File: config.mk
export PLATFORM = asap7
export DESIGN_NAME = prng_lfsr_burst
export DESIGN_NICKNAME = d
export VERILOG_FILES = /design/src/rtl/prng_pkg.sv /design/src/rtl/prng_lfsr_step.sv /design/src/rtl/prng_lfsr_burst.sv
export SDC_FILE = /design/constraint.sdc
export NUM_CORES = 1
export LEC_CHECK = 0
export BUFFER_PORTS_ARGS = -buffer_cell BUFx2_ASAP7_75t_R
export CELL_PAD_IN_SITES_DETAIL_PLACEMENT = 0
export CELL_PAD_IN_SITES_GLOBAL_PLACEMENT = 2
export CORE_AREA = 2.5 2.5 13.4 13.6
export CORNER = WC
export CTS_CLUSTER_SIZE = 25
export DETAILED_ROUTE_END_ITERATION = 8
export DIE_AREA = 0 0 15.9 16.1
export HOLD_SLACK_MARGIN = 10.0
export MAX_ROUTING_LAYER = M5
export PLACE_DENSITY = 0.82
export SLEW_MARGIN = 20
export SYNTH_ARGS = -nofsm -noshare
export SYNTH_HDL_FRONTEND = slang
export SYNTH_SLANG_ARGS = --single-unit
File: constraint.sdc
# times in ps, capacitances in fF
create_clock -name clk -period 780 [get_ports clk]
set_clock_uncertainty 5 [all_clocks]
set_input_delay 39 -clock clk [delete_from_list [all_inputs] [get_ports clk]]
set_output_delay 39 -clock clk [all_outputs]
set_load 2 [all_outputs]
File: src/rtl/prng_pkg.sv
// Shared types and the Galois step function for the burst PRNG.
// Holds the FSM state enum, the default 16-bit tap mask and the step model.
package prng_pkg;

    typedef enum logic [1:0] {
        IDLE,
        SHIFT,
        OUT
    } state_e;

    // x^16 + x^14 + x^13 + x^11 + 1
    localparam logic [15:0] TAPS_16 = 16'hB400;

    // Widest LFSR the step function supports.
    localparam int MAX_W = 64;

    // One Galois shift; narrower LFSRs pass zero-extended state and taps.
    function automatic logic [MAX_W-1:0] galois_step(
        input logic [MAX_W-1:0] s,
        input logic [MAX_W-1:0] taps
    );
        return (s >> 1) ^ (s[0] ? taps : '0);
    endfunction

endpackage

File: src/rtl/prng_lfsr_step.sv
// Combinational one-step Galois LFSR next-state.
// Ports: state_i (current state), next_o (state after one shift).
import prng_pkg::*;

module prng_lfsr_step #(
    parameter int               WIDTH = 16,
    parameter logic [WIDTH-1:0] TAPS  = TAPS_16
) (
    input  logic [WIDTH-1:0] state_i,
    output logic [WIDTH-1:0] next_o
);

    assign next_o = WIDTH'(galois_step(MAX_W'(state_i), MAX_W'(TAPS)));

endmodule

File: src/rtl/prng_lfsr_burst.sv
// Galois-LFSR word generator: bursts of words on a valid/ready stream.
// Ports: clk, rst (async, active-low), en, start, burst_len, load_seed,
// seed, out_ready in; out_valid, out_data, busy, done out.
// Build option PRNG_WHITEN_EN: out_data = state ^ half-swapped state.
import prng_pkg::*;

module prng_lfsr_burst #(
    parameter int               WIDTH     = 16,
    parameter logic [WIDTH-1:0] TAPS      = TAPS_16,
    parameter int               STEPS     = 16,
    parameter int               BURST_MAX = 256,
    localparam int              CNT_W     = $clog2(BURST_MAX + 1)
) (
    input  logic             clk,
    input  logic             rst,
    input  logic             en,
    input  logic             start,
    input  logic [CNT_W-1:0] burst_len,
    input  logic             load_seed,
    input  logic [WIDTH-1:0] seed,
    input  logic             out_ready,
    output logic             out_valid,
    output logic [WIDTH-1:0] out_data,
    output logic             busy,
    output logic             done
);

    localparam int SW = (STEPS > 1) ? $clog2(STEPS) : 1;

    state_e           state_q, state_d;
    logic [WIDTH-1:0] lfsr_q, lfsr_d;
    logic [SW-1:0]    step_q, step_d;
    logic [CNT_W-1:0] word_q, word_d;
    logic [CNT_W-1:0] len_q, len_d;
    logic             valid_q, valid_d;
    logic [WIDTH-1:0] data_q, data_d;
    logic             done_q, done_d;

    logic [WIDTH-1:0] lfsr_nxt;
    logic [CNT_W-1:0] len_eff;
    logic [CNT_W-1:0] word_inc;

    function automatic logic [WIDTH-1:0] shape(input logic [WIDTH-1:0] s);
`ifdef PRNG_WHITEN_EN
        return s ^ {s[WIDTH/2-1:0], s[WIDTH-1:WIDTH/2]};
`else
        return s;
`endif
    endfunction

    prng_lfsr_step #(
        .WIDTH (WIDTH),
        .TAPS  (TAPS)
    ) u_step (
        .state_i (lfsr_q),
        .next_o  (lfsr_nxt)
    );

    // Zero length means one word; oversize requests saturate.
    always_comb begin
        len_eff = burst_len;
        if (burst_len == '0) begin
            len_eff = CNT_W'(1);
        end else if (burst_len > CNT_W'(BURST_MAX)) begin
            len_eff = CNT_W'(BURST_MAX);
        end
    end

    assign word_inc = word_q + CNT_W'(1);

    always_comb begin
        state_d = state_q;
        lfsr_d  = lfsr_q;
        step_d  = step_q;
        word_d  = word_q;
        len_d   = len_q;
        valid_d = valid_q;
        data_d  = data_q;
        done_d  = done_q;
        // en low holds everything, done included.
        if (en) begin
            done_d = 1'b0;
            unique case (state_q)
                IDLE: begin
                    if (load_seed) begin
                        lfsr_d = (seed == '0) ? WIDTH'(1) : seed;
                    end
                    if (start) begin
                        len_d   = len_eff;
                        step_d  = '0;
                        word_d  = '0;
                        state_d = SHIFT;
                    end
                end
                SHIFT: begin
                    lfsr_d = lfsr_nxt;
                    step_d = step_q + SW'(1);
                    if (step_q == SW'(STEPS - 1)) begin
                        data_d  = shape(lfsr_nxt);
                        valid_d = 1'b1;
                        state_d = OUT;
                    end
                end
                OUT: begin
                    if (out_ready) begin
                        word_d  = word_inc;
                        valid_d = 1'b0;
                        if (word_inc == len_q) begin
                            done_d  = 1'b1;
                            state_d = IDLE;
                        end else begin
                            step_d  = '0;
                            state_d = SHIFT;
                        end
                    end
                end
                default: state_d = IDLE;
            endcase
        end
    end

    always_ff @(posedge clk or negedge rst) begin
        if (!rst) begin
            state_q <= IDLE;
            lfsr_q  <= WIDTH'(1);
            step_q  <= '0;
            word_q  <= '0;
            len_q   <= '0;
            valid_q <= 1'b0;
            data_q  <= '0;
            done_q  <= 1'b0;
        end else begin
            state_q <= state_d;
            lfsr_q  <= lfsr_d;
            step_q  <= step_d;
            word_q  <= word_d;
            len_q   <= len_d;
            valid_q <= valid_d;
            data_q  <= data_d;
            done_q  <= done_d;
        end
    end

    assign out_valid = valid_q;
    assign out_data  = data_q;
    assign busy      = (state_q != IDLE);
    assign done      = done_q;

endmodule

==> results.cfg, run 1 <==
[power_and_ir_drop]
cell_internal_pwr_w = 0.000208
switching_pwr_w = 0.000118
power_w = 0.000326
pwr-share-comb_pct = 43.5
swShare_pct = 36.1
cellLeakagePower_nw = 527
seq_power_share_pct = 41.9
vdd_drop_max_v = 0.00232
share_clk_of_total_power_pct = 14.6
power.density_nw_per_um2 = 5530

[die]
std_cell_rows = 40
dieWidth_um = 15.9
start_util_pct = 41.2
fp.dieArea_um2 = 256
io_pins = 50
die_height_um = 16.1
core_region_area_um2 = 117

[yosys]
area_fraction_of_the_dominant_cell_type_after_synthesis_pct = 45.5
post_synth.cell_area_avg_um2 = 0.145
synth_area_leaders = DFFASRHQNx1_ASAP7_75t_R (45%), NAND2x1_ASAP7_75t_R (6.5%), OA21x2_ASAP7_75t_R (5.7%)
synth.yosys.warnings = 1
synth.yosys.seq_area_share_pct = 45.5
async_reset_ff_share_pct = 100
synth.largest_area_cell = DFFASRHQNx1_ASAP7_75t_R
ys.flop_type = DFFASRHQNx1_ASAP7_75t_R
ys_ff_latch = 58
synthesis.area_um2 = 48.3
synth_cells = 334
synthDistinctLibCells = 33

[global_route]
grt-ovfl-total = 0
grt_first_pass_wirelength_um = 1650
grt_pass1_vias = 3156
globalRouteTotalUtil_pct = 6.58
grt_max_degree = 40

[routing]
detail_route.first_pass.iterations = 3
antenna_left = 0
wl_per_cell_um = 1.98
drc_errors = 0
detail_route.wirelength_um = 1080
vias = 3552
vias_cell = 6.51
drt_first_iter_violations = 97

[timing]
rsz0062_at_grt = no
final-max-slew-violation-count = 0
total_negative_setup_slacks_ps = 0
setup_violations = 0
timing.slew.headroom_pct = 47.0
final_hold_viol_count = 0
fin_crit_ps = 580
finalCritPeriodShare_pct = 74.4
achievable_freq_mhz = 1720
worst_slack_ps = 200
tightestPinTransition_ps = 170

[clock_network]
cts_max_path_buffers = 2
numClockSinks = 58
tritoncts = done
clock-root-buffer = BUFx4_ASAP7_75t_R
ctsHtreeMaxLevel = 3
cts-buffers-inserted = 9
clk-insertion-delay-late_ps = 88
postCtsSetupRepairBufs = 0
path_clk_slew_ps = 30

[critical_path]
path_type_of_the_worst_setup_path = reg2reg
critPathMaxFanout = 25
r2r_slack_ps = 200
worstPathRequired_ps = 834
worst_setup_path_start_kind = flop
endpoint_kind = flop
critPathLaunch = state_q[0]
arrival_ps = 634
critical_path.reg2reg.startpoint = state_q[0]

[min_path]
min-delay-path-class = in2reg
worstHoldStart = en

[placement]
placement.io_buffers = 49
place_worst_setup_slack_ps = 208
hpwlAfterDp_um = 793
gp_congestion = 0.585

[run]
max_cap_violations = 0

[final_layout]
num-nets-final = 495
drive_above_1_share_pct = 36.7
antenna_cells_inserted = 0
most_common_cell_after_layout_fill_and_taps_aside = BUFx2_ASAP7_75t_R
layout.cells.most_common_list = BUFx2_ASAP7_75t_R (77), DFFASRHQNx1_ASAP7_75t_R (58), TIEHIx1_ASAP7_75t_R (58)
flow.area_growth_from_synthesis_pct = 22.2

[outcome]
outcome = finished clean
[Yosys cell counts, types with 2 or more instances]
master	n
XNOR2x1_ASAP7_75t_R	2
XNOR2x2_ASAP7_75t_R	7
AO21x1_ASAP7_75t_R	23
OA211x2_ASAP7_75t_R	19
NOR2x1_ASAP7_75t_R	4
INVx1_ASAP7_75t_R	40
DFFASRHQNx1_ASAP7_75t_R	58
OR3x1_ASAP7_75t_R	13
OR4x1_ASAP7_75t_R	10
OR2x2_ASAP7_75t_R	8
BUFx2_ASAP7_75t_R	13
AND4x1_ASAP7_75t_R	2
OA21x2_ASAP7_75t_R	27
XOR2x2_ASAP7_75t_R	6
NOR3x1_ASAP7_75t_R	2
OAI21x1_ASAP7_75t_R	12
BUFx6f_ASAP7_75t_R	2
AOI21x1_ASAP7_75t_R	14
AND3x1_ASAP7_75t_R	12
NAND2x1_ASAP7_75t_R	36
OR5x1_ASAP7_75t_R	3
AO22x1_ASAP7_75t_R	2
AND2x2_ASAP7_75t_R	9
[cell type report]
cell class,count,area [µm²]
fill,627,58.2
multi-input combinational,218,23.1
sequential,58,22.0
timing repair buffer,79,5.93
tie,58,2.54
tap,80,2.33
inverter,40,1.75
clock buffer,13,1.41
[sequential cells by signal, summed over array words and instances, names as in the netlist]
signal / flops
out_data: 16
lfsr_q: 16
out_valid: 1
word_q: 9
done: 1
state_q: 2
len_q: 9
step_q: 4
[layer usage]
metal  global-route usage (%)  vias up  wire length (µm)
M1                          -     1339                 -
M3                       8.39      148               467
M7                          -        -                 0
M5                       2.66        0                77
M4                       1.85       61                72
M2                       12.1     2004               465
M6                          -        0                 0
[worst max-delay path, cell delays in order, from the launching register on]
cell	delay [ps]
DFFASRHQNx1_ASAP7_75t_R	157
INVx1_ASAP7_75t_R	78
AND2x2_ASAP7_75t_R	61
AND3x1_ASAP7_75t_R	70
BUFx2_ASAP7_75t_R	110
OA21x2_ASAP7_75t_R	62
[cell families (layout without fill, tap and decap cells)]
family	after synthesis	after routing	synth area share, %
AO/OA/AOI/OAI	102	102	23.2
XOR/XNOR	15	15	5.04
buffers and inverters	57	132	6.61
flip-flops	58	58	45.5
other	1	58	0.0905
AND/OR/NAND/NOR	101	101	19.6
[what timing repair did]
item,4_1_cts,5_1_grt
hold buffers,21,4
setup endpoints to repair,0,0
hold endpoints to repair,57,4
[per-stage QoR]
step | hold slack (ps) | instances | util, % | area [µm²]
after CTS | 10.3 | 540 | 49.9 | 58.5
after global routing | 14.4 | 546 | 50.4 | 59.1
final | 15.2 | 546 | 50.4 | 59.1
after global placement | 76.0 | 506 | 47.4 | 55.5
after floorplan | -8.84 | 391 | - | 50.8
after detailed placement | 77.1 | 506 | 47.4 | 55.5
[final timing paths]
path,to,cells past startpoint
setup / recovery,out_data[12],5
hold / removal,done,3
setup reg to reg,out_data[12],5
hold reg to reg,lfsr_q[11],1
max in group asynchronous,lfsr_q[0],4
min in group asynchronous,out_data[15],4
[power groups by stage]
stage / Clock (W) / Combinational, W / Sequential (W)
floorplan: 0 / 0.000123 / 0.000130
global placement: 0 / 0.000140 / 0.000138
detailed placement: 0 / 0.000141 / 0.000138
CTS: 0.0000485 / 0.000143 / 0.000137
global route: 0.0000511 / 0.000151 / 0.000139
finish: 0.0000477 / 0.000142 / 0.000137
Power figures use the tool's default switching activity.
==> run 2: changes to the inputs <==
- CORE_AREA: 2.5 2.5 13.4 13.6 -> 2.5 2.5 13.8 14
- DIE_AREA: 0 0 15.9 16.1 -> 0 0 16.3 16.5
- PLACE_DENSITY: 0.82 -> 0.77
- clock period: 780 -> 590 ps (I/O delays scaled with it)
==> run 2 against run 1 <==
Effect of this change:
- flip-flop and latch count unchanged
- core utilization down 1.5 points
- via count rose by 0.17%
==> results.cfg, run 2 (synthesis results as in run 1) <==
[timing]
finalCritPeriodShare_pct = 83.3
worst_slack_ps = 98.8
timing.slew.headroom_pct = 25.8
fin_crit_ps = 491
setup_violations = 0
achievable_freq_mhz = 2040
rsz0062_at_grt = no
final-max-slew-violation-count = 0
total_negative_setup_slacks_ps = 0
tightestPinTransition_ps = 237
final_hold_viol_count = 0

[critical_path]
slowest_stage = DFFASRHQNx1_ASAP7_75t_R
critPathLaunch = word_q[1]
worstPathRequired_ps = 643
endpoint_kind = flop
critical_path.max_stage_delay_ps = 136
critical-path-top-delay-family = simple AND/OR/NAND/NOR gates
path_type_of_the_worst_setup_path = reg2reg
critPathMaxFanout = 8
worstPathBufferInverterCount = 0
critical_path.reg2reg.startpoint = word_q[1]
arrival_ps = 544
worst_setup_path_start_kind = flop
worstPathCellList = OR3x1 > OR4x1 > XNOR2x1 > AND5x2 > OA21x2

[routing]
detailroute.wirelength.m4_um = 71
wl_per_cell_um = 1.90
drt_first_iter_violations = 50
drc_errors = 0
vias_cell = 6.28
route.m3.wl_um = 494
vias = 3558
antenna_left = 0
detail_route.wirelength_um = 1080
detail_route.first_pass.iterations = 3
wl_m2_um = 439

[clock_network]
ctsHtreeMaxLevel = 3
clk-insertion-delay-late_ps = 88
cts-buffers-inserted = 9
cts_max_path_buffers = 2
numClockSinks = 58
tritoncts = done
path_clk_slew_ps = 29
clock-root-buffer = BUFx4_ASAP7_75t_R
postCtsSetupRepairBufs = 0

[final_layout]
num-nets-final = 511
fillCellCount = 684
flow.area_growth_from_synthesis_pct = 25.8
drive_above_1_share_pct = 39.2
postLayoutCoreUtil_pct = 48.9
layout.cells.most_common_list = BUFx2_ASAP7_75t_R (95), DFFASRHQNx1_ASAP7_75t_R (58), TIEHIx1_ASAP7_75t_R (58)
most_common_cell_after_layout_fill_and_taps_aside = BUFx2_ASAP7_75t_R
antenna_cells_inserted = 0

[global_route]
grt_max_degree = 39
grt_first_pass_wirelength_um = 1710
grt-ovfl-total = 0
grt_pass1_vias = 3279
globalRouteTotalUtil_pct = 6.53

[placement]
place_worst_setup_slack_ps = 107
hpwlAfterDp_um = 794
placement.io_buffers = 49
gp_congestion = 0.588

[die]
die_height_um = 16.5
io_pins = 50
core_region_area_um2 = 124
start_util_pct = 38.9
std_cell_rows = 41
fp.dieArea_um2 = 269
dieWidth_um = 16.3

[min_path]
worstHoldStart = seed[0]
min-delay-path-class = in2reg

[power_and_ir_drop]
power.density_nw_per_um2 = 7420
vdd_drop_max_v = 0.00476
cellLeakagePower_nw = 554

[outcome]
outcome = finished clean

[run]
max_cap_violations = 0
[run 2: cell count changes in the layout (fill, tap and decap cells not counted)]
cell                change
BUFx2_ASAP7_75t_R      +18
BUFx10_ASAP7_75t_R      +2
BUFx4f_ASAP7_75t_R      -2
BUFx8_ASAP7_75t_R       +1
[run 2: path summary, 6_finish.rpt]
kind | to | slack (ps) | depth (start not counted)
max in group asynchronous | state_q[0] | 471 | 6
max | step_q[1] | 99 | 5
min | lfsr_q[0] | 14 | 5
min in group asynchronous | lfsr_q[0] | 33 | 6
max reg2reg | step_q[1] | 99 | 5
min reg2reg | lfsr_q[14] | 81 | 1
[run 2: routing by layer]
layer	vias up	track usage (%)	share of wire [%]
M1	1373	-	-
M6	0	-	0
M7	-	-	0
M4	47	1.87	6.6
M3	148	9.33	46
M2	1990	11.1	41
M5	0	2.35	6.8
[run 2: where the power goes]
| part | internal (W) | leakage [nW] | switching (W) | total [W] |
|---|---|---|---|---|
| logic | 0.000101 | 384 | 0.0000911 | 0.000193 |
| clock network | 0.0000482 | 35.1 | 0.0000315 | 0.0000798 |
| registers | 0.000142 | 135 | 0.0000358 | 0.000178 |
[run 2: layout make-up]
cell class	instances	area (µm²)	share of cell area, %
well taps	82	2.39	3.93
inverters	40	1.75	2.88
tie cells	58	2.54	4.17
clock buffers	16	2.00	3.29
multi-input cells	218	23.1	38.0
flip-flops and latches	58	22.0	36.2
repair buffers	95	7.01	11.5
[run 2: tightest hold or removal path, stage by stage]
cell                 delay, ps
BUFx2_ASAP7_75t_R           23
INVx1_ASAP7_75t_R           10
OA211x2_ASAP7_75t_R         33
OR3x1_ASAP7_75t_R           25
OAI21x1_ASAP7_75t_R         11
[run 2: per-stage QoR]
step / cell area, µm² / total power [W] / cells / hold WS [ps]
floorplan: 50.8 / 0.000333 / 391 / -18.3
detailed placement: 55.8 / 0.000371 / 511 / 66.1
global route: 60.8 / 0.000471 / 567 / 10.3
CTS: 60.6 / 0.000455 / 564 / 10.1
finish: 60.8 / 0.000451 / 567 / 14.3
global placement: 55.8 / 0.000370 / 511 / 66.0
[run 2: repair_timing]
| item | 4_1_cts | 5_1_grt |
|---|---|---|
| setup endpoints to repair | 0 | 0 |
| endpoints found under the hold margin | 63 | 3 |
| hold buffers | 37 | 3 |
==> run 3: changes to the inputs <==
- CORE_AREA: 2.5 2.5 13.8 14 -> 2.5 2.5 14.4 14.6
- DIE_AREA: 0 0 16.3 16.5 -> 0 0 16.9 17.1
- PLACE_DENSITY: 0.77 -> 0.73
- clock period: 590 -> 438 ps (I/O delays scaled with it)
==> run 3 against run 2 <==
Effect of this change:
- sequential power up 31%
- count of clock-buffer cells in the layout is 2 lower
- largest power group unchanged
- the run now ends with negative setup slack unresolved
- core utilization fell by 3.2 points
- via count up 5.3%
==> results.cfg, run 3 (synthesis results as in run 1) <==
[clock_network]
cts-buffers-inserted = 9
cts_max_path_buffers = 2
ctsHtreeMaxLevel = 3
clk-insertion-delay-late_ps = 92
clock-root-buffer = BUFx4_ASAP7_75t_R
path_clk_slew_ps = 30
numClockSinks = 58
tritoncts = done

[routing]
route.m3.wl_um = 548
vias_cell = 6.11
drt_first_iter_violations = 104
wl_per_cell_um = 1.85
antenna_left = 0
detail_route.wirelength_um = 1140
drc_errors = 0
vias = 3745
wl_m2_um = 444
detailroute.wirelength.m4_um = 70
detail_route.first_pass.iterations = 4

[critical_path]
worstPathCellList = BUFx3 > XOR2x2 > AND3x1 > OA211x2 > AND5x2 > OA21x2
arrival_ps = 497
worstPathRequired_ps = 496
endpoint_kind = flop
critical_path.max_stage_delay_ps = 114
slowest_stage = DFFASRHQNx1_ASAP7_75t_R
worst_setup_path_start_kind = flop
path_type_of_the_worst_setup_path = reg2reg
critPathMaxFanout = 5

[placement]
hpwlAfterDp_um = 838
placement.cell_area_um2 = 58.0
gp_congestion = 0.619
place_worst_setup_slack_ps = -1.28
placement.io_buffers = 49

[final_layout]
flow.area_growth_from_synthesis_pct = 32.7
num-nets-final = 551
antenna_cells_inserted = 0
layout.cells.most_common_list = BUFx2_ASAP7_75t_R (128), DFFASRHQNx1_ASAP7_75t_R (58), TIEHIx1_ASAP7_75t_R (58)
drive_above_1_share_pct = 44.2
most_common_cell_after_layout_fill_and_taps_aside = BUFx2_ASAP7_75t_R
postLayoutCellArea_um2 = 64.2

[outcome]
outcome = finished with violations
violations_in_the_final_reports = negative setup slack

[power_and_ir_drop]
vdd_drop_max_v = 0.00188
cellLeakagePower_nw = 609
power.density_nw_per_um2 = 9730

[die]
std_cell_rows = 44
fp.dieArea_um2 = 289
dieWidth_um = 16.9
die_height_um = 17.1
io_pins = 50
start_util_pct = 34.4
core_region_area_um2 = 140

[timing]
rsz0062_at_grt = yes
final-max-slew-violation-count = 0
tightestPinTransition_ps = 146
final_hold_viol_count = 0
setup_violations = 3
fin_crit_ps = 439
timing.slew.headroom_pct = 54.5
finalCritPeriodShare_pct = 100
worst_slack_ps = -1.27
achievable_freq_mhz = 2280

[global_route]
grt-ovfl-total = 0
globalRouteTotalUtil_pct = 6.35
grt_max_degree = 42
grt_pass1_vias = 3591
grt_first_pass_wirelength_um = 1800

[min_path]
min-delay-path-class = in2reg

[run]
max_cap_violations = 0
==> run 3: through the flow <==
stage                     util [%]  instances  power, W  hold WS, ps  setup TNS, ps
after floorplan                  -        391  0.000449        -25.9          -3.46
after global routing          45.7        613  0.000654         10.6          -43.3
after CTS                     45.3        610  0.000628         10.3         -0.336
after global placement        41.3        544  0.000510         60.9              0
after detailed placement      41.3        544  0.000511         61.2          -2.71
final                         45.7        613  0.000624         15.9          -3.40
==> run 3: worst max-delay path, delay by kind of cell (launching register included) <==
family                    cells  cell delay, ps
DFF                           1             114
and+or+nand+nor               2             111
AOI/OAI and AO/OA             2              82
xor gates and xnor gates      1              53
buffers and inverters         1              45
==> run 3: final timing paths <==
| check | to | slack (ps) | cells after the start | start |
|---|---|---|---|---|
| worst max-delay path | step_q[0] | -1 | 6 | word_q[1] |
| worst min-delay path | lfsr_q[5] | 16 | 5 | seed[5] |
| worst max register to register | step_q[0] | -1 | 6 | word_q[1] |
| worst min register to register | lfsr_q[11] | 82 | 1 | lfsr_q[11] |
| max in group asynchronous | out_data[5] | 333 | 6 | rst |
| min in group asynchronous | lfsr_q[0] | 27 | 6 | rst |
==> run 3: metal layers <==
| layer | up-vias | track usage, % | share of wire [%] |
|---|---|---|---|
| M3 | 140 | 9.46 | 48 |
| M6 | 0 | - | 0 |
| M5 | 0 | 2.51 | 6.5 |
| M7 | - | - | 0 |
| M2 | 2097 | 10.0 | 39 |
| M1 | 1455 | - | - |
| M4 | 53 | 1.87 | 6.2 |
==> run 3: report_power, final <==
group / internal, W / leakage (nW) / switching, W
Sequential: 0.000191 / 135 / 0.0000411
Clock: 0.0000607 / 34.7 / 0.0000468
Combinational: 0.000149 / 440 / 0.000135
==> run 3: what timing repair did <==
item | in CTS | in global routing
hold buffers | 49 | 3
endpoints found under the hold margin | 70 | 3
pin swaps | 2 | 8
endpoints found under the setup margin | 4 | 4
setup buffers | 1 | 0
==> run 3: cell type report <==
class | count | area (µm²)
clock inverter | 2 | 0.175
tie | 58 | 2.54
clock buffer | 14 | 1.78
inverter | 40 | 1.75
multi-input combinational | 218 | 23.3
timing repair buffer | 135 | 10.0
fill | 745 | 76.3
tap | 88 | 2.57
sequential | 58 | 22.0
